===== config.mk =====
export PLATFORM = asap7
export DESIGN_NAME = sort4_loader
export DESIGN_NICKNAME = d
export VERILOG_FILES = /design/src/rtl/sort4_loader.sv
export SDC_FILE = /design/constraint.sdc
export NUM_CORES = 1
export LEC_CHECK = 0
export ABC_CLOCK_PERIOD_IN_PS = 290
export BUFFER_PORTS_ARGS = -buffer_cell BUFx4_ASAP7_75t_R
export CAP_MARGIN = 10
export CELL_PAD_IN_SITES_DETAIL_PLACEMENT = 1
export CELL_PAD_IN_SITES_GLOBAL_PLACEMENT = 1
export CORE_MARGIN = 2.5
export CORE_UTILIZATION = 45
export CORNER = TC
export DETAILED_ROUTE_END_ITERATION = 16
export PLACE_DENSITY_LB_ADDON = 0.1
export SKIP_CTS_REPAIR_TIMING = 1
export SYNTH_ARGS = -nofsm -noshare
export SYNTH_HDL_FRONTEND = slang
export SYNTH_SLANG_ARGS = --single-unit

===== constraint.sdc =====
# times in ps, capacitances in fF
create_clock -name clk -period 290 [get_ports clk]
set_clock_uncertainty 20 [all_clocks]
set_input_delay 14.5 -clock clk [delete_from_list [all_inputs] [get_ports clk]]
set_output_delay 14.5 -clock clk [all_outputs]
set_load 10 [all_outputs]

===== src/rtl/sort4_loader.sv =====
// Serial-to-parallel feeder for sort4: packs four accepted words into a
// registered group a..d and offers it downstream over a valid/ready handshake.
module sort4_loader #(
  parameter int W = 4
) (
  input  logic         clk,
  input  logic         rst_n,
  input  logic         clr,
  input  logic [W-1:0] in_data,
  input  logic         in_valid,
  output logic         in_ready,
  output logic [W-1:0] a,
  output logic [W-1:0] b,
  output logic [W-1:0] c,
  output logic [W-1:0] d,
  output logic         out_valid,
  input  logic         out_ready,
  output logic [7:0]   grp_cnt
);

  // Operating states are implied by fill and out_valid:
  // state   | meaning
  // EMPTY   | fill=0, out_valid=0
  // PARTIAL | fill=1..3, out_valid=0
  // HELD    | out_valid=1, group waiting for downstream
  // STALL   | fill=3, out_valid=1, out_ready=0 -> input blocked
  localparam logic [1:0] FILL_LAST = 2'd3;

  logic [W-1:0] s0, s1, s2;
  logic [1:0]   fill;
  logic         take;
  logic         load;
  logic         deliver;

  // Only the fourth word can collide with a held group, so only it stalls.
  assign in_ready = (fill != FILL_LAST) || !out_valid || out_ready;
  assign take     = in_valid && in_ready && !clr;
  assign load     = take && (fill == FILL_LAST);
  assign deliver  = out_valid && out_ready;

  always_ff @(posedge clk or negedge rst_n) begin
    if (!rst_n) begin
      fill <= 2'd0;
      s0   <= '0;
      s1   <= '0;
      s2   <= '0;
    end else if (clr) begin
      fill <= 2'd0;
    end else if (take) begin
      case (fill)
        2'd0:    s0 <= in_data;
        2'd1:    s1 <= in_data;
        2'd2:    s2 <= in_data;
        default: ;
      endcase
      fill <= fill + 2'd1;
    end
  end

  always_ff @(posedge clk or negedge rst_n) begin
    if (!rst_n) begin
      a <= '0;
      b <= '0;
      c <= '0;
      d <= '0;
    end else if (load) begin
      a <= s0;
      b <= s1;
      c <= s2;
      d <= in_data;
    end
  end

  // A new group loaded in the delivery cycle keeps out_valid high (no bubble).
  always_ff @(posedge clk or negedge rst_n) begin
    if (!rst_n) begin
      out_valid <= 1'b0;
    end else if (load) begin
      out_valid <= 1'b1;
    end else if (deliver) begin
      out_valid <= 1'b0;
    end
  end

  always_ff @(posedge clk or negedge rst_n) begin
    if (!rst_n) begin
      grp_cnt <= 8'd0;
    end else if (deliver) begin
      grp_cnt <= grp_cnt + 8'd1;
    end
  end

endmodule

===== asap7_excerpts/config.mk =====
# From asap7/config.mk (excerpt)
# The design's config.mk overrides what is set with ?=.
export DONT_USE_CELLS          = *x1p*_ASAP7* *xp*_ASAP7*
export DONT_USE_CELLS          += SDF* ICG*
export IO_PLACER_H             ?= M4
export IO_PLACER_V             ?= M5
export PLACE_DENSITY ?= 0.60
export MIN_ROUTING_LAYER       ?= M2
export MIN_CLK_ROUTING_LAYER   ?= M4
export MAX_ROUTING_LAYER       ?= M7

===== asap7_excerpts/tech.lef =====
# From asap7/lef/asap7_tech_1x_201209.lef (excerpt)
LAYER M2
  TYPE ROUTING ;
  DIRECTION HORIZONTAL ;
  WIDTH 0.018 ;
  PITCH 0.045 0.036 ;
END M2
LAYER M3
  TYPE ROUTING ;
  DIRECTION VERTICAL ;
  PITCH 0.036 ;
  WIDTH 0.018 ;
END M3
LAYER M4
  TYPE ROUTING ;
  DIRECTION HORIZONTAL ;
  PITCH 0.048 ;
  WIDTH 0.024 ;
END M4
LAYER M5
  TYPE ROUTING ;
  DIRECTION VERTICAL ;
  PITCH 0.048 ;
  WIDTH 0.024 ;
END M5
LAYER M6
  TYPE ROUTING ;
  DIRECTION HORIZONTAL ;
  PITCH 0.064 ;
  WIDTH 0.032 ;
END M6
LAYER M7
  TYPE ROUTING ;
  DIRECTION VERTICAL ;
  PITCH 0.064 ;
  WIDTH 0.032 ;
  TYPE ROUTING ;
  DIRECTION VERTICAL ;
END M7
# From asap7/lef/asap7sc7p5t_28_R_1x_220121a.lef (excerpt)
SITE asap7sc7p5t
  CLASS CORE ;
  SIZE 0.054 BY 0.270 ;
END asap7sc7p5t

===== asap7_excerpts/setRC.tcl =====
# From asap7/setRC.tcl (excerpt)
# kohm/um and fF/um, for estimates until the routed wires are extracted.
set_layer_rc -layer M2 -resistance 4.62311E-02 -capacitance 1.84542E-01
set_layer_rc -layer M3 -resistance 3.63251E-02 -capacitance 1.53955E-01
set_layer_rc -layer M4 -resistance 2.03083E-02 -capacitance 1.89434E-01
set_layer_rc -layer M5 -resistance 1.93005E-02 -capacitance 1.71593E-01
set_layer_rc -layer M6 -resistance 1.18619E-02 -capacitance 1.76146E-01
set_layer_rc -layer M7 -resistance 1.25311E-02 -capacitance 1.47030E-01
set_wire_rc -signal -resistance 3.23151E-02 -capacitance 1.73323E-01
set_wire_rc -clock -resistance 5.13971E-02 -capacitance 1.44549E-01

===== asap7_excerpts/cells.lib =====
/* Parts of the Liberty data used for synthesis and timing (excerpt, values as in the source). It
   holds, for a selection of cell families, the type with the most total area after synthesis of run
   1. Some cells of the worst setup path after layout of run 1 are included. Some of that path's
   arcs have their delay table, in full. Units and nominal conditions, the same in each file, are
   given once. Other cells, attributes and tables are omitted. */
/* asap7/lib/NLDM/asap7sc7p5t_INVBUF_RVT_TT_nldm_220122.lib.gz */
library (asap7sc7p5t_INVBUF_RVT_TT_nldm_211120) {
  delay_model : table_lookup;
  capacitive_load_unit (1,ff);
  leakage_power_unit : "1pW";
  time_unit : "1ps";
  voltage_unit : "1V";
  input_threshold_pct_fall : 50;
  input_threshold_pct_rise : 50;
  nom_temperature : 25;
  nom_voltage : 0.7;
  output_threshold_pct_fall : 50;
  output_threshold_pct_rise : 50;
  slew_lower_threshold_pct_fall : 10;
  slew_lower_threshold_pct_rise : 10;
  slew_upper_threshold_pct_fall : 90;
  slew_upper_threshold_pct_rise : 90;
  operating_conditions (PVT_0P7V_25C) {
    process : 1;
    temperature : 25;
    voltage : 0.7;
  }
  lu_table_template (delay_template_7x7_x1) {
    variable_1 : input_net_transition;
    variable_2 : total_output_net_capacitance;
  }
  cell (BUFx4_ASAP7_75t_R) {
    area : 0.10206;
    pin (Y) {
      direction : output;
      function : "A";
      timing () {
        related_pin : "A";
        timing_sense : positive_unate;
        timing_type : combinational;
        cell_fall (delay_template_7x7_x1) {
          index_1 ("5, 10, 20, 40, 80, 160, 320");
          index_2 ("2.88, 5.76, 11.52, 23.04, 46.08, 92.16, 184.32");
          values ( \
            "26.2343, 29.8807, 35.8191, 46.0612, 65.2762, 102.994, 178.149", \
            "27.8941, 31.5193, 37.4587, 47.7371, 66.9636, 104.715, 179.896", \
            "31.4725, 35.1102, 41.0524, 51.3385, 70.5737, 108.308, 183.491", \
            "38.9116, 42.5448, 48.4766, 58.6905, 77.8623, 115.406, 190.55", \
            "50.9699, 54.8296, 60.9802, 71.3553, 90.5755, 128.231, 203.381", \
            "67.451, 71.7564, 78.3801, 89.2315, 108.58, 146.122, 221.033", \
            "89.6679, 94.5543, 101.947, 113.531, 133.21, 170.792, 245.969" \
          );
        }
      }
    }
    pin (A) {
      direction : input;
      capacitance : 0.538751;
    }
  }
  cell (INVx1_ASAP7_75t_R) {
    area : 0.04374;
    leakage_power () {
      value : 51.1588;
    }
    pin (Y) {
      direction : output;
      function : "!A";
    }
    pin (A) {
      direction : input;
      capacitance : 0.619928;
    }
  }
}
/* asap7/lib/NLDM/asap7sc7p5t_OA_RVT_TT_nldm_211120.lib.gz */
library (asap7sc7p5t_OA_RVT_TT_nldm_211120) {
  cell (OA21x2_ASAP7_75t_R) {
    area : 0.10206;
    leakage_power () {
      value : 177.822;
    }
    pin (Y) {
      direction : output;
      function : "(A1 * B) + (A2 * B)";
    }
    pin (A1) {
      direction : input;
      capacitance : 0.554684;
    }
    pin (A2) {
      direction : input;
      capacitance : 0.584891;
    }
    pin (B) {
      direction : input;
      capacitance : 0.572654;
    }
  }
}
/* asap7/lib/NLDM/asap7sc7p5t_SEQ_RVT_TT_nldm_220123.lib */
library (asap7sc7p5t_SEQ_RVT_TT_nldm_220123) {
  lu_table_template (delay_template_7x7) {
    variable_1 : input_net_transition;
    variable_2 : total_output_net_capacitance;
  }
  cell (DFFASRHQNx1_ASAP7_75t_R) {
    area : 0.37908;
    leakage_power () {
      value : 288.555;
    }
    pin (QN) {
      direction : output;
      function : "IQN";
      timing () {
        related_pin : "CLK";
        timing_sense : non_unate;
        timing_type : rising_edge;
        cell_fall (delay_template_7x7) {
          index_1 ("5, 10, 20, 40, 80, 160, 320");
          index_2 ("0.72, 1.44, 2.88, 5.76, 11.52, 23.04, 46.08");
          values ( \
            "52.3163, 58.133, 67.2161, 80.6453, 102.26, 141.037, 216.121", \
            "54.0278, 59.8579, 68.9454, 82.3745, 103.994, 142.767, 217.848", \
            "57.3852, 63.2169, 72.3062, 85.7377, 107.359, 146.133, 221.215", \
            "63.0432, 68.8819, 77.9739, 91.4094, 113.046, 151.79, 226.828", \
            "71.2421, 77.1001, 86.1947, 99.6339, 121.274, 160.028, 235.072", \
            "82.509, 88.3227, 97.4044, 110.844, 132.466, 171.227, 246.26", \
            "97.6352, 103.419, 112.47, 125.896, 147.549, 186.348, 261.403" \
          );
        }
      }
    }
    pin (CLK) {
      direction : input;
      capacitance : 0.462899;
    }
    pin (D) {
      direction : input;
      capacitance : 0.561679;
    }
    pin (RESETN) {
      direction : input;
      capacitance : 0.73979;
    }
    pin (SETN) {
      direction : input;
      capacitance : 1.07945;
    }
    ff (IQN,IQNN) {
      clear : "!SETN";
      clocked_on : "CLK";
      next_state : "!D";
      preset : "!RESETN";
    }
  }
}
/* asap7/lib/NLDM/asap7sc7p5t_SIMPLE_RVT_TT_nldm_211120.lib.gz */
library (asap7sc7p5t_SIMPLE_RVT_TT_nldm_211120) {
  cell (NAND2x1_ASAP7_75t_R) {
    area : 0.08748;
    leakage_power () {
      value : 91.2355;
    }
    pin (Y) {
      direction : output;
      function : "(!A) + (!B)";
    }
    pin (A) {
      direction : input;
      capacitance : 0.990183;
    }
    pin (B) {
      direction : input;
      capacitance : 0.990331;
    }
  }
  cell (XNOR2x2_ASAP7_75t_R) {
    area : 0.16038;
    leakage_power () {
      value : 236.537;
    }
    pin (Y) {
      direction : output;
      function : "(A * B) + (!A * !B)";
    }
    pin (A) {
      direction : input;
      capacitance : 0.972655;
    }
    pin (B) {
      direction : input;
      capacitance : 0.940348;
    }
  }
}

## Word-level counts from Yosys, hierarchy flattened

Index checks and enable logic that the tools add are counted.

- Register bits after elaboration: 39
- Input bits: 9
- Output and inout bits: 26
- Word-level logic and storage cells: 35

- Bitwise gates (word level): 1
- Add/sub/neg operators: 2
- Reductions and logical operators: 14
- Eq/ne operators: 4
- Muxes and demuxes: 4

Operator list:

| cell | count |
|---|---|
| $reduce_and 3->1 | 3 |
| $add 8x1->8 const B | 1 |
| $eq 2x2->1 const B | 2 |
| $logic_and 1x1->1 | 4 |
| $mux 2 | 2 |
| $reduce_bool 2->1 | 2 |
| $add 2x1->2 const B | 1 |
| $eq 2x1->1 const B | 1 |
| $logic_not 1->1 | 2 |
| $logic_not 2->1 | 1 |
| $logic_or 1x1->1 | 2 |
| $mux 1 | 2 |
| $ne 2x2->1 const B | 1 |
| $not 1->1 | 1 |

## Longest topological paths before layout

Gate-level depths: netlist of run 1.

- Depth in word-level cells: 7
- Depth in mapped cells: 5
- Depth with buffers taken out: 4

## Worst setup path after synthesis of run 1

OpenSTA, ideal clock, no wires.

- Kind: register to register
- From: register out_valid
- To: register fill[0]
- Cell stages (with the launch flop): 5
- Path slack: 27.0 ps
- Arrival time: 214.5 ps
- Data required time: 241.5 ps
- Path buffers: 0
- Library setup time: 28.5 ps
- Period minus slack after synthesis: 263.0 ps
- Cell sequence: DFFASRHQNx1 OR2x2 OR3x1 AND3x1 AOI211x1

- Word-level cells in the longest chain between the ends: 6

RTL lines:

| item | line | RTL |
|---|---|---|
| start, declared | 16 | `output logic out_valid,` |
| start signal, assigned | 77 | `out_valid <= 1'b0;` |
| start signal, assigned | 79 | `out_valid <= 1'b1;` |
| start signal, assigned | 81 | `out_valid <= 1'b0;` |
| $logic_not 1->1 | 36 | `assign in_ready = (fill != FILL_LAST) \|\| !out_valid \|\| out_ready;` |
| $logic_or 1x1->1 (2 in series) | 36 |  |
| net in_ready | 11 | `output logic in_ready,` |
| $logic_and 1x1->1 (2 in series) | 37 | `assign take = in_valid && in_ready && !clr;` |
| $reduce_bool 2->1 (no line) | - |  |
| end signal, assigned | 56 | `fill <= fill + 2'd1;` |
| end, declared | 30 | `logic [1:0] fill;` |

The timed path passes the listed nets, and every way through them passes these cells.
A chain may end at the register's enable or synchronous reset.

## Worst setup path in the final report of run 1

- From: register out_valid
- To: output port in_ready

- Word-level cells in the longest chain between the ends: 3

RTL lines:

| item | line |
|---|---|
| $logic_not 1->1 | 36 |
| $logic_or 1x1->1 (2 in series) | 36 |
| end, declared | 11 |

No other way between the ends.

## Use of the excerpt's cells after synthesis of run 1

Cells by type:

| cell type | count | area of all instances (um^2) |
|---|---|---|
| DFFASRHQNx1 | 39 | 14.784 |
| OA21x2 | 25 | 2.552 |
| NAND2x1 | 25 | 2.187 |
| INVx1 | 30 | 1.312 |
| XNOR2x2 | 5 | 0.802 |
| other types (16) | 38 | 3.660 |
| total | 162 | 25.296 |

## Slew, load and delay along the final worst setup path of run 1

With extracted wires. A load is pins plus wire; the timer also models wire resistance, so a delay can differ from the table's value at that load.

- Kind: register to output
- Launch clock arrival: 53.3 ps

Arc by arc:

| cell type | arc | transitions | wire delay to the input (ps) | input transition (ps) | load capacitance (fF) | cell delay (ps) |
|---|---|---|---|---|---|---|
| DFFASRHQNx1 | CLK to QN | rise to fall | 0.0 | 36.0 | 3.50 | 79.5 |
| OR2x2 | A to Y | fall to fall | 0.6 | 43.5 | 2.48 | 34.9 |
| OR3x1 | C to Y | fall to fall | 0.2 | 15.5 | 1.67 | 34.7 |
| BUFx4 | A to Y | fall to fall | 0.1 | 19.2 | 10.35 | 38.9 |

- Arrival time: 243.5 ps
- Data required time: 255.5 ps
- Path slack: 12.0 ps

==> flow_metrics.tcl, run 1 <==
set metrics [dict create \
    status "finished clean" \
    critPathMaxFanout 5 \
    maxSlewViolCount 0 \
    hold_viol_final 0 \
    clk_latency_ps 54 \
    first_pass_iters 3 \
    rsz0062_at_grt "false" \
    placed_cells_incl_taps 284 \
    top_layer "M5" \
    port_buffers 34 \
    wl_um 566 \
    antenna_cells 0 \
    r2r_slack_ps 17 \
    synth_top_cell_by_area "DFFASRHQNx1" \
    wl_m2_um 187 \
    die_w_um 12.5 \
    cts_tree "done" \
    ir_worst_vdd_mv 2.72 \
    detail-route-antenna-nets 0 \
    yosys_register_bits 39 \
    period_needed_ps 278 \
    synthCells 162 \
    grt_pass1_wl_um 827 \
    grt_usage_pct 4.30 \
    r2r_cells 5 \
    overflow 0 \
    fin_ws_ps 12.0 \
    finalSetupViolations 0 \
    cp-start-kind "flop" \
    place.gp.congestion 0.526 \
    hold_path.class "input pin to asynchronous set/reset pin" \
    maxCapViolCount 0 \
    viasPerCell 5.45 \
    synth_top_cell_area_share_pct 58.4 \
    fin_tns_setup_ps 0 \
    yosysMostFrequentCell "DFFASRHQNx1" \
    yosys-top-cells-count "DFFASRHQNx1 (39), INVx1 (30), NAND2x1 (25), OA21x2 (25)" \
    drt_iter0_markers 46 \
    path_class "flop to primary output" \
    cellPowerDensity_mw_per_mm2 15600 \
    grt_pass1_vias 1631 \
    crit_required_ps 256 \
    detailed_place_hpwl_um 410 \
    grt_max_degree 40 \
    die_y_um 12.5 \
    r2r_end "d[1]" \
    cts_buffer_depth 2 \
    wire_per_inst_um 1.79 \
    wl_m3_um 300 \
    syn2layout_area_growth_pct 36.3 \
    fmax_mhz 3600 \
    avgSynthCellArea_um2 0.156 \
    worstPathArrival_ps 243 \
    syn_area_um2 25.3 \
    core_area_um2 54.3 \
    dpl_cell_area_um2 31.7 \
    fin_crit_sh_pct 95.8 \
    synth.distinct_cells 21 \
    worstMarginPinSlew_ps 179 \
    synth-seq-area-share_pct 58.4 \
    initial_utilization_pct 46.6 \
    final_cells 316 \
    layout-drive-gt1-share_pct 40.5 \
    rows 27 \
    num_vias 1723 \
    dieArea_um2 156 \
    final_nets 270 \
    io_pins 35 \
    drc_errors 0 \
    m4WireLength_um 49 \
    cts_made_buffers 5 \
    clock-sinks 39 \
    synth-main-ff-cell "DFFASRHQNx1" \
    fin_area_um2 34.5 \
    cts_max_level 2 \
    async_reset_ff_share_pct 100 \
    dp_slack_ps 27.3 \
    p_leak_uw 0.0236 \
    synth_warnings 1 \
    end_kind "primary output" \
    synthTopCellsByArea "DFFASRHQNx1 (58%), OA21x2 (10%), NAND2x1 (8.6%)" \
    cts_root_buf "BUFx2" \
    clkTransAtPathRegs_ps 37 \
    r2r-start "fill[0]" \
    max_slew_margin_pct 44.1 \
]
how the worst max path moves through the flow:
stage | startpoint | endpoint | slack [ps]
4_1_cts | out_valid | in_ready | 9
6_report | out_valid | in_ready | 12
5_1_grt | out_valid | in_ready | 0.8
3_3_place_gp | fill[0] | d[3] | 35
3_5_place_dp | fill[0] | d[1] | 27
2_1_floorplan | out_valid | fill[0] | 27
final cells by class:
cell class | instances | area, um2
fillers | 405 | 19.9
flip-flops and latches | 39 | 14.8
multi-input cells | 86 | 8.66
repair buffers | 60 | 5.45
tie cells | 39 | 1.71
well taps | 54 | 1.57
inverters | 30 | 1.31
clock buffers | 8 | 0.977
critical path, stage by stage, from the launching register on:
cell         delay, ps
DFFASRHQNx1         79
OR2x2               35
OR3x1               35
BUFx4               39
metrics by stage:
step	total power (uW)	utilization (%)	hold WS [ps]
after floorplan	363	-	-26.7
after global placement	419	58.4	16.1
after detailed placement	423	58.4	16.8
after CTS	534	60.2	-50.2
after global routing	556	63.4	0.677
final	538	63.4	1.37
sequential cells by signal (all words and copies together), names as in the netlist:
name	cells
out_valid	1
d	4
grp_cnt	8
b	4
fill	2
s0	4
a	4
c	4
s1	4
s2	4
power breakdown:
| part | switching (uW) | total [uW] | internal [uW] |
|---|---|---|---|
| registers | 21.1 | 205 | 184 |
| logic | 134 | 220 | 86.1 |
| clock network | 52.3 | 113 | 60.7 |
| total | 208 | 538 | 330 |
placed cells by master (no fill, tap or decap), drive strengths merged:
cell,count
BUF,68
DFFASRHQN,39
TIEHI,39
INV,30
NAND2,25
OA21,25
AND2,6
AO21,6
XNOR2,6
OR3,5
OR4,4
OR2,2
AOI211,2
AND3,1
AND5,1
OR5,1
NOR2,1
OAI21,1
kinds of logic (layout without fill, tap and decap cells):
family | count (synthesis) | count (layout) | share of synthesized area (%)
buf+inv | 36 | 98 | 7.15
other cells | 1 | 39 | 0.173
simple gates | 46 | 46 | 16.4
flops | 39 | 39 | 58.4
compound gates | 34 | 34 | 14.0
xor+xnor | 6 | 6 | 3.86
per-layer routing:
metal,global-route usage (%),up-vias
M7,0,-
M6,0,0
M5,2.05,0
M4,2.35,27
M3,8.96,75
M2,7.62,959
M1,-,662
(Power assumes the default switching activity.)
==> run 2, diff against run 1 <==
Settings changed: CELL_PAD_IN_SITES_DETAIL_PLACEMENT 1 to 0.
==> flow_metrics.tcl, run 2 (same netlist as run 1, synthesis figures left out) <==
set metrics [dict create \
    maxCapViolCount 0 \
    grt_pass1_wl_um 762 \
    clk_latency_ps 53 \
    cts_buffer_depth 2 \
    first_pass_iters 2 \
    num_vias 1689 \
    m3_usage_pct 7.24 \
    grt_pass1_vias 1517 \
    clock-sinks 39 \
    worstMarginPinSlew_ps 167 \
    wl_um 483 \
    status "finished clean" \
    max_slew_margin_pct 47.8 \
    wire_per_inst_um 1.55 \
    core_area_um2 54.3 \
    ir_worst_vdd_mv 2.56 \
    critPathMaxFanout 5 \
    io_pins 35 \
    place.gp.congestion 0.526 \
    hold_viol_final 0 \
    hold_path.class "input pin to flop" \
    grt_max_degree 40 \
    syn2layout_area_growth_pct 33.3 \
    die_w_um 12.5 \
    drc_errors 0 \
    viasPerCell 5.43 \
    detailed_place_hpwl_um 364 \
    port_buffers 34 \
    cts_max_level 2 \
    top_register "grp_cnt" \
    fin_ws_ps 14.7 \
    fin_tns_setup_ps 0 \
    grtUsagem2_pct 7.85 \
    final_nets 265 \
    detail-route-antenna-nets 0 \
    dp_slack_ps 28.2 \
    clkTransAtPathRegs_ps 36 \
    path_class "flop to primary output" \
    dieArea_um2 156 \
    finalSetupViolations 0 \
    drt_iter0_markers 64 \
    largest_register_ffs 8 \
    grt_use_m4_pct 2.35 \
    cp-start-kind "flop" \
    mostFrequentLayoutCells "DFFASRHQNx1 (39), TIEHIx1 (39), BUFx4 (34), INVx1 (30)" \
    period_needed_ps 275 \
    crit_required_ps 256 \
    num-fill-cells 298 \
    r2r_slack_ps 15 \
    fin_crit_sh_pct 94.9 \
    initial_utilization_pct 46.6 \
    cts_tree "done" \
    rsz0062_at_grt "false" \
    cts_root_buf "BUFx2" \
    maxSlewViolCount 0 \
    rows 27 \
    top_usage_layer "M2" \
    cts_made_buffers 5 \
    antenna_cells 0 \
    grt_usage_pct 3.87 \
    overflow 0 \
    die_y_um 12.5 \
    worstPathArrival_ps 241 \
    layout-drive-gt1-share_pct 39.3 \
    fmax_mhz 3630 \
    p_leak_uw 0.0226 \
    cellPowerDensity_mw_per_mm2 14700 \
    end_kind "primary output" \
]
## run 2: cell types whose count changed in the layout (fill, tap and decap cells not counted)
cell / change
BUFx2: -4
INVx3: +2
BUFx10: -3
## run 2: final timing paths
kind                             from          to  cells after the start
min reg2reg                grp_cnt[7]  grp_cnt[7]                      2
min                        in_data[0]       s1[0]                      4
max in group asynchronous       rst_n  grp_cnt[3]                      3
max                         out_valid    in_ready                      3
min in group asynchronous       rst_n  grp_cnt[7]                      3
max reg2reg                   fill[0]       s2[0]                      5
## run 2: area by class of cell
| cell class | count | area, um2 | share of cell area (%) |
|---|---|---|---|
| Clock inverter | 2 | 0.146 | 0.433 |
| Tap cell | 54 | 1.57 | 4.67 |
| Multi-Input combinational cell | 86 | 8.66 | 25.7 |
| Tie cell | 39 | 1.71 | 5.06 |
| Timing Repair Buffer | 55 | 5.09 | 15.1 |
| Clock buffer | 6 | 0.437 | 1.30 |
| Inverter | 30 | 1.31 | 3.89 |
| Sequential cell | 39 | 14.8 | 43.9 |
## run 2: layer usage
layer	up-vias	share of wire [%]	routed length, um
M3	81	48	231
M1	651	-	-
M7	-	0	0
M2	930	36	173
M4	27	11	51
M5	0	5.4	26
M6	0	0	0
## run 2: where the power goes
part | internal [uW] | switching, uW | leakage [uW]
logic | 83.6 | 132 | 0.0151
registers | 184 | 20.5 | 0.00686
clock network | 23.8 | 51.4 | 0.000563
## run 2: critical path, cell delays in order (launching register included)
cell and delay [ps]:
DFFASRHQNx1 79, OR2x2 35, OR3x1 34, BUFx4 39
## run 2: through the flow
stage	hold WS [ps]	util [%]	total power, uW	cell area, um2	instances
after detailed placement	16.3	58.4	421	31.7	284
final	3.21	62.1	495	33.7	311
after global placement	16.1	58.4	419	31.7	284
after floorplan	-26.7	-	363	27.0	200
after global routing	-0.205	62.1	513	33.7	311
after CTS	-49.6	59.5	495	32.3	292
